File: src/rtl/tile_ram_arbiter.sv
// Tile RAM arbiter: scan-out reads get fixed slots on tile boundaries; game writes
// and the board-clear sequencer use the remaining cycles. Also emits the frame tick.
`timescale 1ns/1ps
module tile_ram_arbiter #(
   parameter int GAME_WIDTH  = 40,
   parameter int GAME_HEIGHT = 30,
   parameter int DATA_WIDTH  = 1,
   parameter int ADDR_WIDTH  = 11,
   parameter int TILE_SHIFT  = 4,
   parameter int ACTIVE_COLS = 640,
   parameter int ACTIVE_ROWS = 480,
   parameter int CLEAR_VALUE = 0
) (
   input  logic                  i_Clk,
   input  logic                  i_Rst_L,
   input  logic [9:0]            i_Col_Count,
   input  logic [9:0]            i_Row_Count,
   input  logic                  i_Wr_Req,
   input  logic [ADDR_WIDTH-1:0] i_Wr_Addr,
   input  logic [DATA_WIDTH-1:0] i_Wr_Data,
   output logic                  o_Wr_Ack,
   output logic                  o_Wr_Err,
   input  logic                  i_Clear_Req,
   output logic                  o_Clear_Busy,
   output logic                  o_Ram_En,
   output logic                  o_Ram_We,
   output logic [ADDR_WIDTH-1:0] o_Ram_Addr,
   output logic [DATA_WIDTH-1:0] o_Ram_Wdata,
   input  logic [DATA_WIDTH-1:0] i_Ram_Rdata,
   output logic [DATA_WIDTH-1:0] o_Pix_Data,
   output logic                  o_Pix_Valid,
   output logic                  o_Frame_Tick
);
   localparam int NUM_TILES = GAME_WIDTH * GAME_HEIGHT;
   localparam int STAGES    = 3;
   localparam logic [9:0]            COL_MAX = 10'(ACTIVE_COLS);
   localparam logic [9:0]            ROW_MAX = 10'(ACTIVE_ROWS);
   localparam logic [ADDR_WIDTH-1:0] GW      = ADDR_WIDTH'(GAME_WIDTH);
   localparam logic [ADDR_WIDTH-1:0] LAST    = ADDR_WIDTH'(NUM_TILES - 1);
   localparam logic [ADDR_WIDTH:0]   LIMIT   = (ADDR_WIDTH+1)'(NUM_TILES);
   localparam logic [DATA_WIDTH-1:0] CLR     = DATA_WIDTH'(CLEAR_VALUE);

   typedef enum logic {IDLE, CLEAR} state_t;

   typedef struct packed {
      logic                  en;
      logic                  we;
      logic [ADDR_WIDTH-1:0] addr;
      logic [DATA_WIDTH-1:0] wdata;
   } ram_req_t;

   state_t                state;
   ram_req_t              ram;
   logic [ADDR_WIDTH-1:0] clr_addr;
   logic                  active, disp, wr_bad;
   logic [ADDR_WIDTH-1:0] disp_addr;
   logic [STAGES-1:0]     vld_pipe;
   logic [STAGES-2:0]     ld_pipe;
   logic [DATA_WIDTH-1:0] pix;

   assign active    = (i_Col_Count < COL_MAX) && (i_Row_Count < ROW_MAX);
   assign disp      = active && (i_Col_Count[TILE_SHIFT-1:0] == '0);
   assign disp_addr = ADDR_WIDTH'(i_Row_Count >> TILE_SHIFT) * GW
                    + ADDR_WIDTH'(i_Col_Count >> TILE_SHIFT);
   assign wr_bad    = {1'b0, i_Wr_Addr} >= LIMIT;

   assign o_Ram_En    = ram.en;
   assign o_Ram_We    = ram.we;
   assign o_Ram_Addr  = ram.addr;
   assign o_Ram_Wdata = ram.wdata;

   always_ff @(posedge i_Clk or negedge i_Rst_L) begin
      if (!i_Rst_L) begin
         state        <= IDLE;
         clr_addr     <= '0;
         ram          <= '0;
         o_Wr_Ack     <= 1'b0;
         o_Wr_Err     <= 1'b0;
         o_Clear_Busy <= 1'b0;
         o_Frame_Tick <= 1'b0;
      end else begin
         ram          <= '0;
         o_Wr_Ack     <= 1'b0;
         o_Wr_Err     <= 1'b0;
         o_Frame_Tick <= (i_Row_Count == ROW_MAX) && (i_Col_Count == '0);
         case (state)
            IDLE: begin
               // busy drops one cycle after the final clear write issues
               o_Clear_Busy <= i_Clear_Req;
               if (i_Clear_Req) begin
                  state    <= CLEAR;
                  clr_addr <= '0;
               end else if (!disp && i_Wr_Req && !o_Wr_Ack) begin
                  o_Wr_Ack <= 1'b1;
                  if (wr_bad) o_Wr_Err <= 1'b1;
                  else        ram <= '{en: 1'b1, we: 1'b1, addr: i_Wr_Addr, wdata: i_Wr_Data};
               end
            end
            CLEAR: begin
               if (!disp) begin
                  ram <= '{en: 1'b1, we: 1'b1, addr: clr_addr, wdata: CLR};
                  if (clr_addr == LAST) state <= IDLE;
                  else                  clr_addr <= clr_addr + 1'b1;
               end
            end
            default: state <= IDLE;
         endcase
         // scan-out slot overrides whatever else was chosen this cycle
         if (disp) ram <= '{en: 1'b1, we: 1'b0, addr: disp_addr, wdata: '0};
      end
   end

   // Read issues at +1, RAM data at +2, pixel register loads at +3.
   always_ff @(posedge i_Clk or negedge i_Rst_L) begin
      if (!i_Rst_L) begin
         vld_pipe <= '0;
         ld_pipe  <= '0;
         pix      <= '0;
      end else begin
         vld_pipe <= {vld_pipe[STAGES-2:0], active};
         ld_pipe  <= {ld_pipe[STAGES-3:0], disp};
         pix      <= vld_pipe[STAGES-2] ? (ld_pipe[STAGES-2] ? i_Ram_Rdata : pix) : '0;
      end
   end

   assign o_Pix_Data  = pix;
   assign o_Pix_Valid = vld_pipe[STAGES-1];
endmodule

File: config.mk
export PLATFORM = ihp-sg13g2
export DESIGN_NAME = tile_ram_arbiter
export DESIGN_NICKNAME = d
export VERILOG_FILES = /design/src/rtl/tile_ram_arbiter.sv
export SDC_FILE = /design/constraint.sdc
export NUM_CORES = 1
export LEC_CHECK = 0
export BUFFER_PORTS_ARGS = -buffer_cell sg13g2_buf_1
export CORE_AREA = 24 24 109 112
export CTS_CLUSTER_SIZE = 8
export DETAILED_ROUTE_END_ITERATION = 10
export DIE_AREA = 0 0 133 136
export MAX_ROUTING_LAYER = Metal4
export PLACE_DENSITY = 0.8
export SKIP_CTS_REPAIR_TIMING = 1
export SLEW_MARGIN = 5
export SYNTH_ARGS = -nofsm -noshare
export SYNTH_HDL_FRONTEND = slang
export SYNTH_SLANG_ARGS = --single-unit
File: constraint.sdc
create_clock -name i_Clk -period 1.6 [get_ports i_Clk]
set_input_delay 0.24 -clock i_Clk [delete_from_list [all_inputs] [get_ports i_Clk]]
set_output_delay 0.24 -clock i_Clk [all_outputs]
set_load 0.05 [all_outputs]
==> key figures, run 1 <==
Die
  • DIE AREA: around 18000 sq um
  • Die height: approximately 140 um
  • Die width: 133 um
  • Starting density of the core: a little over half
  • Core area: 7070 sq um
  • Top Ports: 57
  • Tapcells: 0
  • Row Count: 22

Placement
  • Worst slack, placed: 0.0621 ns
  • HPWL after DPL: 6.50 mm
  • Input/output buffers: 56
  • Gpl congestion: about 0.7
  • Cell Area, Placed: approximately 4300 sq um
  • Placed insts: 318

Clock tree
  • Clock Path Buffers: 2
  • CTS tree: built
  • Clk slew on worst S/H paths: 0.04 ns
  • CTS root buffer: buf_4
  • CTS sink cnt: 36
  • Latest clock arrival within the worst-skew pair: about 0.22 ns
  • CTS H-Tree Depth: 3
  • Num CTS Buffers: 9

Synthesis
  • Proportion of synthesized chip area in sequential cells: between 40% and 50%
  • Post-synth cell types: 31
  • Ys flop type: dfrbpq_1
  • Post-Syn Area: 3780 sq um
  • Mapped Cells: 244
  • Syn nets: around 280
  • Seq cells post-synth: 36
  • Ranking of synthesized cells by area: dfrbpq_1 (47%), o21ai_1 (7.9%), nand2_1 (4.4%)
  • Post-synth top area cell: dfrbpq_1
  • Synth top area share: between 40% and 50%
  • Ys Warns: 1
  • Avg Cell Area, Syn: approximately 15 sq um

STA
  • Clk_skew: 0.00383 ns
  • Tightest Pin Transition: 0.334 ns
  • Max-fanout violation count: 0
  • Fmax: about 750 MHz
  • Hold Slack: about 0.17 ns
  • RSZ-0062 raised after global routing: false
  • Setup TNS: 0 ns
  • Worst rel slew slack: around 87%
  • Final WS setup: 0.272 ns
  • Period utilisation layout: 83.0%
  • Final Critical Period: roughly 1.3 ns
  • Final setup viols: 0
  • Final hold vios: 0
  • Max Slew Vio Count: 0

Setup path
  • Required time of the critical path: 1.71 ns
  • RR Startpoint: clr_addr[2]
  • Beginning of the critical path: clr_addr[2]
  • Critical Path Start Type: flip-flop
  • Critical Path AT: 1.44 ns
  • Worst-path maximum fanout: 6
  • CP Capture Type: flip-flop
  • WS Path Type: reg2reg

Final layout
  • Post-layout util: a little over three fifths
  • Area growth, synth to finish: 16.7%
  • Post-route cell area: ~4400 sq um
  • Commonest cells after routing, fill and taps aside: buf_1 (85), dfrbpq_1 (36), o21ai_1 (33), nand2_1 (23)
  • Filler Cells Inserted: ~400
  • Share of cells above drive strength 1: 4.53%
  • Nets: approximately 370
  • Most common cell after layout, fill and taps aside: buf_1
  • Ant diodes: 0
  • Non-Filler Instances: between 300 and 400

Routing
  • Number of remaining DRC errors: 0
  • DR WL/cell: ~24 um
  • DR vias/cell: 6.02
  • Iteration-0 DRC Markers: 94
  • DR pass1 iterations: 4
  • WL Metal3: 3.73 mm
  • Vias: 1994
  • DRT Wirelength: a little under 8 mm
  • Metal2 Wirelength: roughly 3.9 mm
  • Post-route ant nets: 0
  • Routed wl Metal4: ~190 um

Pwr
  • Sw Pwr: 0.624 mW
  • Reg power frac: 62.7%
  • Internal cell power: about 1.8 mW
  • Power Dens Cells: around 560 nW/um^2
  • Clock Power Share: ~17%
  • Static leakage power: about 180 nW
  • Power, Total: approximately 2.5 mW
  • Peak supply drop: between 3000 and 4000 uV
  • Combinational share of power: about a fifth
  • Switching share of total power: between 20% and 30%

Worst hold path
  • Hold_sp: i_Wr_Data
  • Min-Delay Path Class: in2reg

Global routing
  • First-pass GRT wire length: roughly 13 mm
  • Number of global-route vias before repair: 2068
  • Initial antenna violation count: 0
  • Largest net degree at the start of global routing: 9
  • Grt total ovfl: 0
  • GRT Total Usage: 8.89%

Run
  • Total of max-cap violations: 0

Run status
  • Status: completed
## sequential cells by signal, indices dropped and copies added (netlist names)
name and count:
clr_addr 11, o_Ram_Addr 11, vld_pipe 3, ld_pipe 2
o_Clear_Busy 1, o_Frame_Tick 1, o_Pix_Data 1, o_Ram_En 1
o_Ram_Wdata 1, o_Ram_We 1, o_Wr_Ack 1, o_Wr_Err 1
state 1
## area by class of cell
type / count / area [sq um] / share of cell area (%)
Multi-Input combinational cell: 179 / 1770 / 40.0
Sequential cell: 36 / 1760 / 40.0
Timing Repair Buffer: 89 / 653 / 14.8
Clock buffer: 9 / 131 / 2.96
Inverter: 14 / 78.0 / 1.77
Clock inverter: 4 / 21.8 / 0.493
## final timing paths
path / to / slack (ns) / depth (start not counted)
max in group asynchronous: o_Ram_Addr[5] / 0.88 / 3
min in group asynchronous: o_Ram_We / 0.32 / 1
worst min register to register: ld_pipe[1] / 0.20 / 0
worst max-delay path: clr_addr[9] / 0.27 / 6
worst min-delay path: o_Ram_Wdata / 0.17 / 2
worst max register to register: clr_addr[9] / 0.27 / 6
## logic make-up (layout without fill, tap and decap cells)
family	Yosys count	in the layout	synth area share (%)
buffers and inverters	29	116	6.62
flip-flops	36	36	46.6
AND/OR/NAND/NOR	95	95	22.8
AO/OA/AOI/OAI	71	71	18.9
multiplexers	1	1	0.480
XOR/XNOR	12	12	4.61
## power groups by stage
stage | Clock (mW) | Combinational (mW) | Sequential, mW
2_1_floorplan | 0 | 0.233 | 1.67
3_3_place_gp | 0 | 0.500 | 1.55
3_5_place_dp | 0 | 0.508 | 1.55
4_1_cts | 0.421 | 0.510 | 1.54
5_1_grt | 0.453 | 0.558 | 1.56
6_report | 0.408 | 0.509 | 1.54
## Yosys cell counts, types with 8 or more instances
cell      number
nor2_1        11
inv_1         13
o21ai_1       33
dfrbpq_1      36
a22oi_1        8
a21o_1         9
nand2_1       23
nor3_1        10
nand3_1       13
nand4_1        9
a21oi_1       17
xnor2_1       10
## critical path: stages, from the launching register on
cell and delay [ns]:
dfrbpq_1 0.24, and4_1 0.21, and2_1 0.14, and3_1 0.20, nand4_1 0.17, a21o_1 0.15, a21o_1 0.11
## metal layers
layer	track usage [%]	vias up	share of wire (%)
Metal1	-	1064	-
Metal2	16.4	884	50
Metal3	9.92	46	47
Metal4	0	0	2.5
Metal5	-	-	0
No activity file was read; power rests on OpenSTA's default activity.
==> run 2: changes to the inputs <==
- ABC_AREA: default -> 1
- CORE_AREA: 24 24 109 112 -> 24 24 107 110
- DIE_AREA: 0 0 133 136 -> 0 0 131 134
- PLACE_DENSITY: 0.8 -> 0.79
- clock period: 1.6 -> 1.24 ns (I/O delays scaled with it)
==> run 2 against run 1 <==
Against the previous run:
- global-route usage is 0.80 points lower
- critical path type unchanged
- via count decreased by 9.1%
- largest cell class is now flip-flops and latches
- clock-buffer cell count unchanged
- clock power is 32% higher
- hold slack got worse by 0.061 ns
- fmax up 11%
- first-iteration DRC count shrank 46%
- final cell count is 1.8% higher
- sequential cell count did not move
- synthesized area fell by 7.6%
- die area down 3.0%
- sequential power up 40%
==> key figures, run 2 <==
Placement
  • Worst slack, placed: -0.0290 ns
  • Input/output buffers: between 50 and 60
  • Gpl congestion: 0.700
  • HPWL after DPL: roughly 6.1 mm

Clock tree
  • Clock Path Buffers: 2
  • Latest clock arrival within the worst-skew pair: roughly 0.22 ns
  • CTS sink cnt: 36
  • Clk slew on worst S/H paths: 0.04 ns
  • CTS tree: built
  • Num CTS Buffers: 9
  • CTS H-Tree Depth: 3
  • CTS root buffer: buf_4

STA
  • Final Critical Period: 1.19 ns
  • Final setup viols: 0
  • Worst rel slew slack: 89.4%
  • Clk_skew: 0.00315 ns
  • Final hold vios: 0
  • Final WS setup: about 0.047 ns
  • RSZ-0062 raised after global routing: true
  • Period utilisation layout: between 90 and 100%
  • Tightest Pin Transition: about 0.27 ns
  • Fmax: between 800 and 900 MHz
  • Max-fanout violation count: 0
  • Max Slew Vio Count: 0

Synthesis
  • Seq cells post-synth: 36
  • Ys Warns: 1
  • Post-synth cell types: 26
  • Commonest cells in the netlist: nand2_1 (42), dfrbpq_1 (36), inv_1 (27)
  • Mapped Cells: 229
  • Most frequent cell after synthesis: nand2_1
  • Synth top area share: around half
  • Syn nets: around 270
  • Avg Cell Area, Syn: 15.3 sq um
  • Post-Syn Area: roughly 3500 sq um
  • Ranking of synthesized cells by area: dfrbpq_1 (50%), nand2_1 (8.7%), inv_1 (4.2%)
  • Post-synth top area cell: dfrbpq_1
  • Ys flop type: dfrbpq_1
  • Proportion of synthesized chip area in sequential cells: between 50% and 60%

Routing
  • WL Metal3: about 3.8 mm
  • Number of remaining DRC errors: 0
  • DR vias/cell: ~5.4
  • DR WL/cell: roughly 21 um
  • DR pass1 iterations: 4
  • DRT Wirelength: between 7 and 8 mm
  • Metal2 Wirelength: around 3.4 mm
  • Routed wl Metal4: between 30 and 40 um
  • Vias: 1813
  • Iteration-0 DRC Markers: 51
  • Post-route ant nets: 0

Final layout
  • Post-layout util: ~63%
  • Share of cells above drive strength 1: 10.7%
  • Register area: about 1800 sq um
  • Ant diodes: 0
  • Filler Cells Inserted: between 300 and 400
  • Most common cell after layout, fill and taps aside: buf_1
  • Nets: around 370
  • Commonest cells after routing, fill and taps aside: buf_1 (92), nand2_1 (42), dfrbpq_1 (34), inv_1 (31)
  • Area growth, synth to finish: 24.1%
  • Multi-input logic area: 1490 sq um

Die
  • Row Count: 22
  • Core area: 6870 sq um
  • Top Ports: 57
  • Die width: approximately 130 um
  • Starting density of the core: between 50% and 60%
  • Tapcells: 0
  • Die height: about 130 um
  • DIE AREA: approximately 18000 sq um

Global routing
  • First-pass GRT wire length: around 11 mm
  • Initial antenna violation count: 0
  • GRT Total Usage: 8.10%
  • Largest net degree at the start of global routing: 9
  • Grt total ovfl: 0
  • Number of global-route vias before repair: ~1900

Setup path
  • Critical Path AT: between 1 and 1.5 ns
  • Required time of the critical path: 1.36 ns
  • Worst-path maximum fanout: 4
  • CP Capture Type: flip-flop
  • WS Path Type: reg2reg
  • Critical Path Start Type: flip-flop

Run
  • Total of max-cap violations: 0

Pwr
  • Peak supply drop: slightly above 8000 uV
  • Static leakage power: ~170 nW
  • Power Dens Cells: around 850 nW/um^2
  • Power, Total: roughly 3.7 mW

Worst hold path
  • Min-Delay Path Class: in2reg

Run status
  • Status: completed
-- run 2: cell count changes in the layout (fill, tap and decap cells not counted), sizes merged, moves of 5 or more --
cell | before | now
and2 | 7 | 1
nor3 | 10 | 3
nor2 | 11 | 17
nand2 | 23 | 48
buf | 98 | 108
o21ai | 33 | 15
nor2b | 2 | 11
a21o | 9 | 0
inv | 18 | 34
a22oi | 8 | 13
nand4 | 9 | 2
-- run 2: cell families after synthesis --
| family | synth area share, % |
|---|---|
| simple gates | 25.8 |
| compound gates | 11.9 |
| flops | 50.5 |
| buf+inv | 6.91 |
| xor+xnor | 4.99 |
-- run 2: final cells by class --
cell class | instances | share of cell area [%]
clock buffers | 9 | 3.01
clock inverters | 4 | 0.502
inverters | 30 | 4.06
multi-input cells | 159 | 34.4
flip-flops and latches | 36 | 40.8
repair buffers | 99 | 17.3
-- run 2: power breakdown --
part	total [mW]	switching [mW]	internal (mW)
clock network	0.538	0.263	0.275
logic	0.990	0.652	0.338
registers	2.15	0.130	2.02
total	3.68	1.04	2.63
-- run 2: worst paths after layout --
kind                                  start          end  slack (ns)  cells past startpoint
worst max-delay path            clr_addr[1]  clr_addr[8]        0.05                     11
worst min-delay path              i_Wr_Data  o_Ram_Wdata        0.11                      2
worst max register to register  clr_addr[1]  clr_addr[8]        0.05                     11
worst min register to register   ld_pipe[0]   ld_pipe[1]        0.20                      0
max in group asynchronous           i_Rst_L  clr_addr[7]        0.66                      3
min in group asynchronous           i_Rst_L  clr_addr[0]        0.24                      1
-- run 2: critical path, cell delays in order, from the launching register on --
cell      delay, ns
dfrbpq_2       0.20
nand2_2        0.08
inv_4          0.04
nand2_2        0.05
nor2_2         0.10
nand3_1        0.13
nor2_2         0.10
nand2_2        0.07
nor2b_2        0.10
buf_1          0.09
o21ai_1        0.05
nor2b_1        0.07
-- run 2: metal layers --
metal | global-route usage [%] | part of all wire (%)
Metal5 | - | 0
Metal3 | 10.5 | 53
Metal2 | 13.0 | 47
Metal4 | 0 | 0.50
-- run 2: stage by stage --
stage               TNS, ns  area (sq um)  cells  hold slack [ns]
floorplan                 0          3490    229            0.184
global placement    -0.0162          4110    314            0.185
detailed placement   -0.105          4110    314            0.184
CTS                       0          4260    327            0.106
global route        -0.0937          4340    337           0.0894
finish                    0          4340    337            0.112
==> run 3: changes to the inputs <==
- CORE_AREA: 24 24 107 110 -> 18 18 101 104
- DIE_AREA: 0 0 131 134 -> 0 0 119 122
==> run 3 against run 2 <==
Against the previous run:
- via count fell by 2.2%
- routed wire length fell by 2.8%
- sequential power barely moved
- clock skew rose by 0.0012 ns
- combinational power rose by 0.6%
==> key figures, run 3 (synthesis gave the netlist of run 2 again) <==
Clock tree
  • Clock Path Buffers: 2
  • CTS sink cnt: 36
  • CTS H-Tree Depth: 3
  • Num CTS Buffers: 9
  • CTS tree: built
  • Latest clock arrival within the worst-skew pair: 0.22 ns
  • CTS root buffer: buf_4
  • Clk slew on worst S/H paths: around 0.040 ns

STA
  • Final hold vios: 0
  • Fmax: ~820 MHz
  • Period utilisation layout: a little over nine tenths
  • Worst rel slew slack: 90.8%
  • Final Critical Period: 1.22 ns
  • RSZ-0062 raised after global routing: true
  • Max Slew Vio Count: 0
  • Setup TNS: 0 ns
  • Tightest Pin Transition: ~0.23 ns
  • Clk_skew: ~0.0044 ns
  • Final setup viols: 0
  • Max-fanout violation count: 0

Routing
  • Max layer used: Metal4
  • Number of remaining DRC errors: 0
  • WL Metal3: roughly 3.6 mm
  • Post-route ant nets: 0
  • Iteration-0 DRC Markers: 64
  • DR vias/cell: around 5.3
  • DRT Wirelength: 6.99 mm
  • Vias: 1774
  • DR pass1 iterations: 4
  • Routed wl Metal4: 127 um
  • DR WL/cell: roughly 21 um
  • Metal2 Wirelength: 3.30 mm

Die
  • Die width: around 120 um
  • Top Ports: 57
  • Core area: a little under 7000 sq um
  • Starting density of the core: about half
  • Die height: between 100 and 150 um
  • DIE AREA: 14500 sq um
  • Tapcells: 0
  • Row Count: 22

Pwr
  • Peak supply drop: between 10000 and 15000 uV
  • Internal cell power: around 2.6 mW
  • Reg power frac: 58.4%
  • Power, Total: 3.67 mW
  • Combinational share of power: 27.1%
  • Clock Power Share: around 14%
  • Sw Pwr: just over 1 mW
  • Power Dens Cells: 848 nW/um^2
  • Switching share of total power: about 28%
  • Static leakage power: roughly 180 nW

Setup path
  • Critical Path AT: 1.32 ns
  • Critical Path Start Type: flip-flop
  • Required time of the critical path: 1.33 ns
  • Worst-path maximum fanout: 4
  • WS Path Type: reg2reg
  • CP Capture Type: flip-flop

Final layout
  • Register area: ~1800 sq um
  • Non-Filler Instances: about 340
  • Ant diodes: 0
  • Post-layout util: between 60% and 70%
  • Filler Cells Inserted: 375
  • Nets: approximately 370
  • Commonest cells after routing, fill and taps aside: buf_1 (95), nand2_1 (42), dfrbpq_1 (34), inv_1 (31)
  • Share of cells above drive strength 1: 9.79%
  • Multi-input logic area: roughly 1500 sq um
  • Area growth, synth to finish: 23.8%
  • Post-route cell area: roughly 4300 sq um
  • Most common cell after layout, fill and taps aside: buf_1

Placement
  • Gpl congestion: around 0.67
  • HPWL after DPL: 5.77 mm
  • Placed insts: 315
  • Input/output buffers: 56
  • Cell Area, Placed: slightly above 4000 sq um

Global routing
  • Number of global-route vias before repair: 1827
  • Largest net degree at the start of global routing: 9
  • First-pass GRT wire length: 11.0 mm
  • Initial antenna violation count: 0
  • GRT Total Usage: between 9 and 10%
  • Grt total ovfl: 0

Worst hold path
  • Min-Delay Path Class: in2reg

Run
  • Total of max-cap violations: 0

Run status
  • Status: completed
[run 3: final cells by class]
type	instances	share of cell area, %
Inverter	30	4.07
Sequential cell	36	40.9
Timing Repair Buffer	99	17.1
Clock inverter	4	0.503
Multi-Input combinational cell	159	34.4
Clock buffer	9	3.02
[run 3: worst paths after layout]
kind | cells past startpoint | slack, ns | endpoint | start
max in group asynchronous | 2 | 0.66 | ld_pipe[0] | i_Rst_L
min reg2reg | 0 | 0.20 | vld_pipe[1] | vld_pipe[0]
min in group asynchronous | 1 | 0.30 | clr_addr[9] | i_Rst_L
max reg2reg | 11 | 0.02 | clr_addr[10] | clr_addr[1]
max | 11 | 0.02 | clr_addr[10] | clr_addr[1]
min | 2 | 0.13 | o_Ram_Wdata | i_Wr_Data
[run 3: metal layers]
metal / up-vias / global-route usage, %
Metal5: - / -
Metal4: 0 / 0
Metal3: 17 / 12.3
Metal2: 764 / 16.1
Metal1: 993 / -
[run 3: worst max-delay path, stage by stage (launching register included)]
cell and delay, ns:
dfrbpq_2 0.19, nand2_2 0.08, inv_4 0.04, nand2_2 0.05, nor2_2 0.09, nand3_1 0.13, nor2_2 0.10, nand2_2 0.07
nor2b_2 0.10, nand2_2 0.07, a21oi_2 0.08, o21ai_1 0.09
[run 3: stage by stage]
step / hold WS (ns) / setup slack [ns]
final: 0.126 / 0.0154
after detailed placement: 0.184 / -0.0522
after global placement: 0.184 / 0.00571
after CTS: 0.116 / 0.00715
after floorplan: 0.184 / 0.149
after global routing: 0.106 / -0.0671
[run 3: power groups by stage]
stage / Sequential, mW / Clock [mW] / Combinational [mW]
floorplan: 2.42 / 0 / 0.403
global placement: 2.16 / 0 / 0.943
detailed placement: 2.17 / 0 / 0.949
CTS: 2.15 / 0.546 / 0.959
global route: 2.17 / 0.593 / 1.09
finish: 2.14 / 0.529 / 0.996
